**src/rtl/load_store_unit.sv**
```systemverilog
// load_store_unit: single-transaction memory stage between the ALU and writeback.
// Build macro MISALIGN_TRAP_EN: misaligned accesses are reported instead of being force-aligned.
module load_store_unit #(
  parameter int MEM_RD_LATENCY = 1  // legal 1..15
) (
  input  logic        clk,
  input  logic        rst_n,
  input  logic        req_valid,
  output logic        req_ready,
  input  logic        req_is_store,
  input  logic [2:0]  req_funct3,
  input  logic [31:0] req_addr,
  input  logic [31:0] req_wdata,
  output logic [31:0] mem_addr,
  output logic        mem_rd_en,
  output logic        mem_wr_en,
  output logic [3:0]  mem_wmask,
  output logic [31:0] mem_wdata,
  input  logic [31:0] mem_rdata,
  output logic        rsp_valid,
  output logic [31:0] rsp_rdata,
  output logic        rsp_misalign
);

  localparam logic [2:0] S_IDLE  = 3'd0;
  localparam logic [2:0] S_WRITE = 3'd1;
  localparam logic [2:0] S_READ  = 3'd2;
  localparam logic [2:0] S_WAIT  = 3'd3;
  localparam logic [2:0] S_RESP  = 3'd4;

  localparam logic [3:0] LAT = 4'(MEM_RD_LATENCY);

  logic [2:0]  state_q, state_d;
  logic [3:0]  cnt_q, cnt_d;
  logic        is_store_q, is_store_d;
  logic [2:0]  funct3_q, funct3_d;
  logic [31:0] addr_q, addr_d;
  logic [31:0] wdata_q, wdata_d;
  logic        misalign_q, misalign_d;
  logic [31:0] rsp_rdata_q, rsp_rdata_d;

  logic        req_trap;
  logic [1:0]  lane_off;
  logic [3:0]  lane_mask;
  logic [31:0] lane_data;
  logic [15:0] load_shift;
  logic [31:0] load_data;

  // Byte offset after forcing halves/words to natural alignment; funct3[1:0]=2'b11 acts as W.
  function automatic logic [1:0] align_off(input logic [2:0] f3, input logic [1:0] a);
    case (f3[1:0])
      2'b00:   return a;
      2'b01:   return {a[1], 1'b0};
      default: return 2'b00;
    endcase
  endfunction

`ifdef MISALIGN_TRAP_EN
  function automatic logic misaligned(input logic [2:0] f3, input logic [1:0] a);
    case (f3[1:0])
      2'b00:   return 1'b0;
      2'b01:   return a[0];
      default: return a != 2'b00;
    endcase
  endfunction

  assign req_trap = misaligned(req_funct3, req_addr[1:0]);
`else
  assign req_trap = 1'b0;
`endif

  assign lane_off = align_off(funct3_q, addr_q[1:0]);

  // NOTE: every output of an always_comb gets a default first, so no path can infer a latch.
  always_comb begin
    lane_mask = 4'b1111;
    lane_data = wdata_q;
    case (funct3_q[1:0])
      2'b00: begin
        lane_mask = 4'b0001 << lane_off;
        lane_data = {4{wdata_q[7:0]}};
      end
      2'b01: begin
        lane_mask = 4'b0011 << lane_off;
        lane_data = {2{wdata_q[15:0]}};
      end
      default: ;
    endcase
  end

  assign load_shift = 16'(mem_rdata >> {lane_off, 3'b000});

  always_comb begin
    case (funct3_q)
      3'b000:  load_data = {{24{load_shift[7]}}, load_shift[7:0]};
      3'b100:  load_data = {24'h0, load_shift[7:0]};
      3'b001:  load_data = {{16{load_shift[15]}}, load_shift[15:0]};
      3'b101:  load_data = {16'h0, load_shift[15:0]};
      default: load_data = mem_rdata;
    endcase
  end

  always_comb begin
    state_d     = state_q;
    cnt_d       = cnt_q;
    is_store_d  = is_store_q;
    funct3_d    = funct3_q;
    addr_d      = addr_q;
    wdata_d     = wdata_q;
    misalign_d  = misalign_q;
    rsp_rdata_d = rsp_rdata_q;
    case (state_q)
      S_IDLE: begin
        if (req_valid) begin
          is_store_d = req_is_store;
          funct3_d   = req_funct3;
          addr_d     = req_addr;
          wdata_d    = req_wdata;
          misalign_d = req_trap;
          if (req_trap) begin
            rsp_rdata_d = 32'h0;
            state_d     = S_RESP;
          end else if (req_is_store) begin
            state_d = S_WRITE;
          end else begin
            state_d = S_READ;
          end
        end
      end
      S_WRITE: begin
        rsp_rdata_d = 32'h0;
        state_d     = S_RESP;
      end
      S_READ: begin
        cnt_d   = LAT;
        state_d = S_WAIT;
      end
      S_WAIT: begin
        // The count hits zero in the cycle mem_rdata is valid; capture it on that edge.
        if (cnt_q <= 4'd1) begin
          cnt_d       = 4'd0;
          rsp_rdata_d = load_data;
          state_d     = S_RESP;
        end else begin
          cnt_d = cnt_q - 4'd1;
        end
      end
      S_RESP:  state_d = S_IDLE;
      default: state_d = S_IDLE;
    endcase
  end

  // NOTE: reset is synchronous -- rst_n is only looked at on the rising clock edge.
  // NOTE: sequential state uses non-blocking assignments so all flops update together.
  always_ff @(posedge clk) begin
    if (!rst_n) begin
      state_q     <= S_IDLE;
      cnt_q       <= 4'd0;
      is_store_q  <= 1'b0;
      funct3_q    <= 3'd0;
      addr_q      <= 32'h0;
      wdata_q     <= 32'h0;
      misalign_q  <= 1'b0;
      rsp_rdata_q <= 32'h0;
    end else begin
      state_q     <= state_d;
      cnt_q       <= cnt_d;
      is_store_q  <= is_store_d;
      funct3_q    <= funct3_d;
      addr_q      <= addr_d;
      wdata_q     <= wdata_d;
      misalign_q  <= misalign_d;
      rsp_rdata_q <= rsp_rdata_d;
    end
  end

  assign req_ready    = (state_q == S_IDLE);
  assign mem_rd_en    = (state_q == S_READ);
  assign mem_wr_en    = (state_q == S_WRITE) && is_store_q;
  assign rsp_valid    = (state_q == S_RESP);
  assign rsp_misalign = rsp_valid && misalign_q;
  assign rsp_rdata    = rsp_rdata_q;

  // Memory-side buses are quiet (zero) whenever no strobe is active.
  assign mem_addr  = (mem_rd_en || mem_wr_en) ? {addr_q[31:2], 2'b00} : 32'h0;
  assign mem_wmask = mem_wr_en ? lane_mask : 4'b0000;
  assign mem_wdata = mem_wr_en ? lane_data : 32'h0;

endmodule

```
**config.mk**
```make
export PLATFORM = ihp-sg13g2
export DESIGN_NAME = load_store_unit
export DESIGN_NICKNAME = d
export VERILOG_FILES = /design/src/rtl/load_store_unit.sv
export SDC_FILE = /design/constraint.sdc
export NUM_CORES = 1
export LEC_CHECK = 0
export BUFFER_PORTS_ARGS = -buffer_cell sg13g2_buf_2
export CAP_MARGIN = 15
export CORE_UTILIZATION = 57
export CTS_CLUSTER_SIZE = 8
export DETAILED_ROUTE_END_ITERATION = 10
export HOLD_SLACK_MARGIN = 0.05
export PLACE_DENSITY_LB_ADDON = 0.05
export SYNTH_ARGS = -nofsm -noshare
export SYNTH_HDL_FRONTEND = slang
export SYNTH_SLANG_ARGS = --single-unit
```
**constraint.sdc**
```tcl
create_clock -name clk -period 2.6 [get_ports clk]
set_input_delay 0.13 -clock clk [delete_from_list [all_inputs] [get_ports clk]]
set_output_delay 0.13 -clock clk [all_outputs]
set_load 0.03 [all_outputs]
```
---- Word level (Yosys, flattened, before mapping) ----
Index checks and enable logic that the tools add are counted.
storage, ports and cells
  register bits ........................... 107
  memory bits (writable) .................. 0
  word-level logic and storage cells ...... 47
  input port bits ......................... 103
  bits in read-only memories .............. 0
  output and inout bits ................... 105
  latch bits .............................. 0
  memories ................................ 0
cells by class
  muxes and demuxes ....................... 15
  bitwise operators ....................... 0
  equality and inequality tests ........... 10
  add/sub/neg operators ................... 1
  order comparisons ....................... 1
  reductions and logical operators ........ 10
  div/mod/pow operators ................... 0
  multipliers ............................. 0
  shift operators ......................... 3
operators by type and width
  operator                                                                           count
  32-bit one-hot mux with 2 select lines                                             2
  32-bit one-hot mux with 4 select lines                                             1
  32-bit 2-to-1 mux                                                                  3
  32-bit by 5-bit right shift with 16-bit output                                     1
  4-bit one-hot mux with 2 select lines                                              2
  3-bit one-hot mux with 4 select lines                                              1
  3-bit equality test (second input constant)                                        3
  4-bit 2-to-1 mux                                                                   2
  3-bit by 1-bit equality test with 1-bit output (second input constant)             2
  3-bit by 2-bit equality test with 1-bit output (second input constant)             2
  3-bit logical NOT                                                                  2
  3-bit 2-to-1 mux                                                                   2
  2-bit AND reduction                                                                3
  4-bit by 1-bit less-or-equal comparator with 1-bit output (second input constant)  1
  2-bit inequality test (second input constant)                                      2
  2-bit one-hot mux with 2 select lines                                              1
  2-bit nonzero test                                                                 2
  1-bit by 2-bit << shifter with 4-bit output (first input constant)                 1
  2-bit by 2-bit << shifter with 4-bit output (first input constant)                 1
  4-bit by 1-bit subtractor with 4-bit output (second input constant)                1
  2-bit by 1-bit equality test with 1-bit output (second input constant)             1
  2-bit logical NOT                                                                  1
  2-bit 2-to-1 mux                                                                   1
  1-bit logical AND                                                                  1
  1-bit logical OR                                                                   1

---- Depth between registers and ports, before layout ----
  word-level depth ........................ 6
  depth in mapped cells ................... 9
  gate-level depth less buffers ........... 5

---- Least setup slack after synthesis ----
Ideal clock, no wire load.
  path type ............................... flip-flop to flip-flop
  start ................................... register funct3_q[0]
  end ..................................... register rsp_rdata_q[12], in the netlist rsp_rdata[12]
  path slack .............................. 1.392 ns
  data arrival time ....................... 1.089 ns
  buffers on the path ..................... 3
  cell stages (with the launch flop) ...... 9
  data required time ...................... 2.481 ns
  period minus slack after synthesis ...... 1.208 ns
  cells stage by stage .................... dfrbpq_1 buf_16 nand2b_2 mux2_1 a221oi_1 buf_4 buf_8 o21ai_1 a21o_1
between the ends
  word-level cells in the longest chain between the ends .. 6
  elaborated cells on any way between the ends .. 11
ends and longest elaborated chain
  element                                                                              RTL line  text
  start, declared                                                                      36        logic [2:0] funct3_q, funct3_d;
  start signal, assigned                                                               169       funct3_q <= funct3_d;
  2-bit by 1-bit equality test with 1-bit output or 2-bit logical NOT (tied branches)  51        case (f3[1:0])
  2-bit one-hot mux with 2 select lines                                                51
  32-bit by 5-bit right shift with 16-bit output                                       91        assign load_shift = 16'(mem_rdata >> {lane_off, 3'b000});
  32-bit one-hot mux with 4 select lines (*)                                           94        case (funct3_q)
  32-bit 2-to-1 mux (*)                                                                140       if (cnt_q <= 4'd1) begin
  32-bit one-hot mux with 2 select lines (*)                                           112       case (state_q)
  end signal, assigned                                                                 173       rsp_rdata_q <= rsp_rdata_d;
  end, declared                                                                        40        logic [31:0] rsp_rdata_q, rsp_rdata_d;
Mark *: on every way between the ends. The rest lies on a longest branch, timed or not. The select of a mux whose other input is x is not followed.
A chain may end at the register's enable or synchronous reset.

---- Final worst setup path ----
  start ................................... register addr_q[1]
  end ..................................... output port mem_wmask[0]
between the ends
  word-level cells in the longest chain between the ends .. 4
  elaborated cells on any way between the ends .. 5
ends and longest elaborated chain
  element                                                                                                     RTL line  text
  start, declared                                                                                             37        logic [31:0] addr_q, addr_d;
  start signal, assigned                                                                                      170       addr_q <= addr_d;
  2-bit one-hot mux with 2 select lines (*)                                                                   51
  2-bit by 2-bit << shifter with 4-bit output or 1-bit by 2-bit << shifter with 4-bit output (tied branches)  84, 80
  4-bit one-hot mux with 2 select lines (*)                                                                   78        case (funct3_q[1:0])
  4-bit 2-to-1 mux (*)                                                                                        186       assign mem_wmask = mem_wr_en ? lane_mask : 4'b0000;
  end, declared                                                                                               17        output logic [3:0] mem_wmask,
Mark *: on every way between the ends. The rest lies on a longest branch, timed or not.

==> results.toml <==
[run_status]
status = "finished with violations"
violations = "max-fanout violations"

[clocking]
numCtsBuffers = 17
root_buffer = "buf_8"
clkTransAtPathRegs_ps = 30
cts_resized = 0
cts_setup_buffers = 0
cts-htree-levels = 4
clkSinkCount = 107
hold_buffers = 67
clk_latency_ps = 300
cts_tree = "done"
cts_buffer_depth = 2

[setup_path]
timing.rr.start = "addr_q[1]"
r2r_setup_slack_ps = 860
crit_path_end_kind = "primary output"
arrival_ps = 1710
critPathLaunchType = "flop"
r2r-end = "rsp_rdata[26]"
cp.required_ps = 2470
max_stage_delay_ps = 320
crit_type = "reg2out"
cp_num_buf_inv = 4
cp_slowest_cell = "nor2b_1"
reg2reg_depth = 7
cp_cell_sequence = "buf_1, nor2b_1, buf_1, buf_1, nor3_1, buf_2"
cpMostUsedCell = "buf_1"
path_max_fanout = 8
critPathTopFamily = "buffers and inverters"

[hold_path]
worst_hold_path_type = "in2reg"
hp-start = "req_wdata[21]"
hold_path_end = "wdata_q[21]"
hold_path_depth = 3

[finish]
layoutNonFillerInstCount = 1158
drive_gt1_frac = 0.1952
area_growth_pct = 39.88
layout.nets = 1258
multi_input_area_sq_um = 5282
fin_area_sq_um = 15730
fin_util = 0.8245
nFillCells = 720
diodes = 0
regArea_sq_um = 5242

[global_route]
use_metal2 = 0.3428
use_metal3 = 0.1949
grt_pass1_vias = 6620
grt-busiest-layer = "Metal2"
grt_max_degree = 17
grt_overflow = 0
grt_use_metal4 = 0.006890
grt_usage = 0.1317
grt_first_pass_wirelength_mm = 46.51
grt_antenna_before_repair = 0

[timing]
drv_fanout = 1
whs_ps = 55.45
setup_viol = 0
finalHoldViolCount = 0
slew_violations = 0
rsz0062_at_grt = "no"
min_period_ps = 1838
max_slew_margin = 0.7026
fmax_mhz = 544.2
fin_crit_sh = 0.7068
finClkSkew_ps = 7.439
worstMarginPinSlew_ps = 745.8
setup_tns_ps = 0
fin_ws_ps = 762.4

[drt]
wl_per_cell_um = 25.99
drtIter0Drc = 499
dr.pass1.iters = 5
vias = 6773
antenna_left = 0
drc = 0
wl_mm = 30.09
viasPerCell = 5.849

[yosys]
synthMostInstantiatedCell = "nand2_1"
synth_top_area_share = 0.4663
syn_avg_cell_area_sq_um = 15.13
yosysTopAreaCell = "dfrbpq_1"
synth_commonest_cells = "nand2_1 (140), a21oi_1 (130), dfrbpq_1 (107)"
synth_ff_type = "dfrbpq_1"
synth_seq_cells = 107
ys_seq_area_frac = 0.4663
synth.area.top_cells = "dfrbpq_1 (47%), a21oi_1 (10%), nand2_1 (9.0%)"
syn-cell-area_sq_um = 11240
yosys_warnings = 1
synth_cell_types = 29
synth_cells = 743

[placement]
pre_cts_ws_ps = 922.9
dp_cells = 1069
dpl.hpwl_mm = 22.82
gp_congestion = 0.5495
place_area_sq_um = 13850
portBuffers = 204

[power_and_ir_drop]
p_per_area_nw_per_um2 = 283.6
ir_drop_v = 0.009274
p_leak_nw = 335.3
p_total_mw = 4.460

[floorplanning]
num_rows = 36
boundaryPins = 208
initial_utilization = 0.5894
core_sq_um = 19070
die_w_um = 175.4
dieArea_sq_um = 30780
tap_cells = 0
die_h_um = 175.4

[run]
maxCapViolCount = 0
-- sequential cells by signal, summed over array words and instances, names as in the netlist --
signal      cells
addr_q         32
rsp_rdata      32
wdata_q        32
cnt_q           4
funct3_q        3
state_q         3
is_store_q      1
-- placed cells by master, fill, tap and decap left out, drive strengths merged --
cell / netlist / layout
nor4: 1 / 1
a22oi: 17 / 17
and2: 48 / 48
o21ai: 17 / 17
nand2: 140 / 140
and3: 9 / 9
nand2b: 3 / 3
a221oi: 1 / 1
tiehi: 1 / 107
nor2: 30 / 30
a21oi: 130 / 130
mux2: 11 / 11
mux4: 7 / 7
dlygate4sd3: 0 / 67
inv: 8 / 13
buf: 74 / 309
nor2b: 14 / 14
nor3: 6 / 6
tielo: 1 / 3
a21o: 48 / 48
or3: 1 / 1
dfrbpq: 107 / 107
nand3: 69 / 69
-- worst max-delay path by stage --
| stage | slack, ps | to | start | depth (start not counted) |
|---|---|---|---|---|
| after floorplan | 1390 | rsp_rdata[12] | funct3_q[0] | 8 |
| after global placement | 1010 | rsp_rdata[26] | funct3_q[0] | 7 |
| after detailed placement | 920 | rsp_rdata[26] | funct3_q[0] | 7 |
| after CTS | 780 | mem_wmask[0] | addr_q[1] | 6 |
| after global routing | 650 | mem_wmask[0] | addr_q[1] | 6 |
| final | 760 | mem_wmask[0] | addr_q[1] | 6 |
-- worst min-delay path, delay by kind of cell --
| family | cells | cell delay (ps) |
|---|---|---|
| buffers and inverters | 1 | 60 |
| and+or+nand+nor | 1 | 50 |
| AOI/OAI and AO/OA | 1 | 70 |
-- report_power, final --
part	internal, mW	switching [mW]
registers	2.36	0.0476
logic	0.264	0.378
clock network	0.927	0.486
-- final cells by class --
| class | instances | area share |
|---|---|---|
| Clock inverter | 5 | 0.001731 |
| Tie cell | 110 | 0.05077 |
| Inverter | 8 | 0.002769 |
| Clock buffer | 17 | 0.04765 |
| Multi-Input combinational cell | 552 | 0.3359 |
| Timing Repair Buffer | 359 | 0.2279 |
| Sequential cell | 107 | 0.3333 |
-- kinds of logic after synthesis --
kind of cell / synth area share
AND/OR/NAND/NOR: 0.2377
AO/OA/AOI/OAI: 0.1906
flip-flops: 0.4663
buffers and inverters: 0.06262
multiplexers: 0.04148
other: 0.001291
-- layer usage --
metal   up-vias  wire length (um)
Metal5        -                 6
Metal4        3              1873
Metal3      318             12970
Metal2     3100             15240
Metal1     3352                 -
Power figures use the tool's default switching activity.
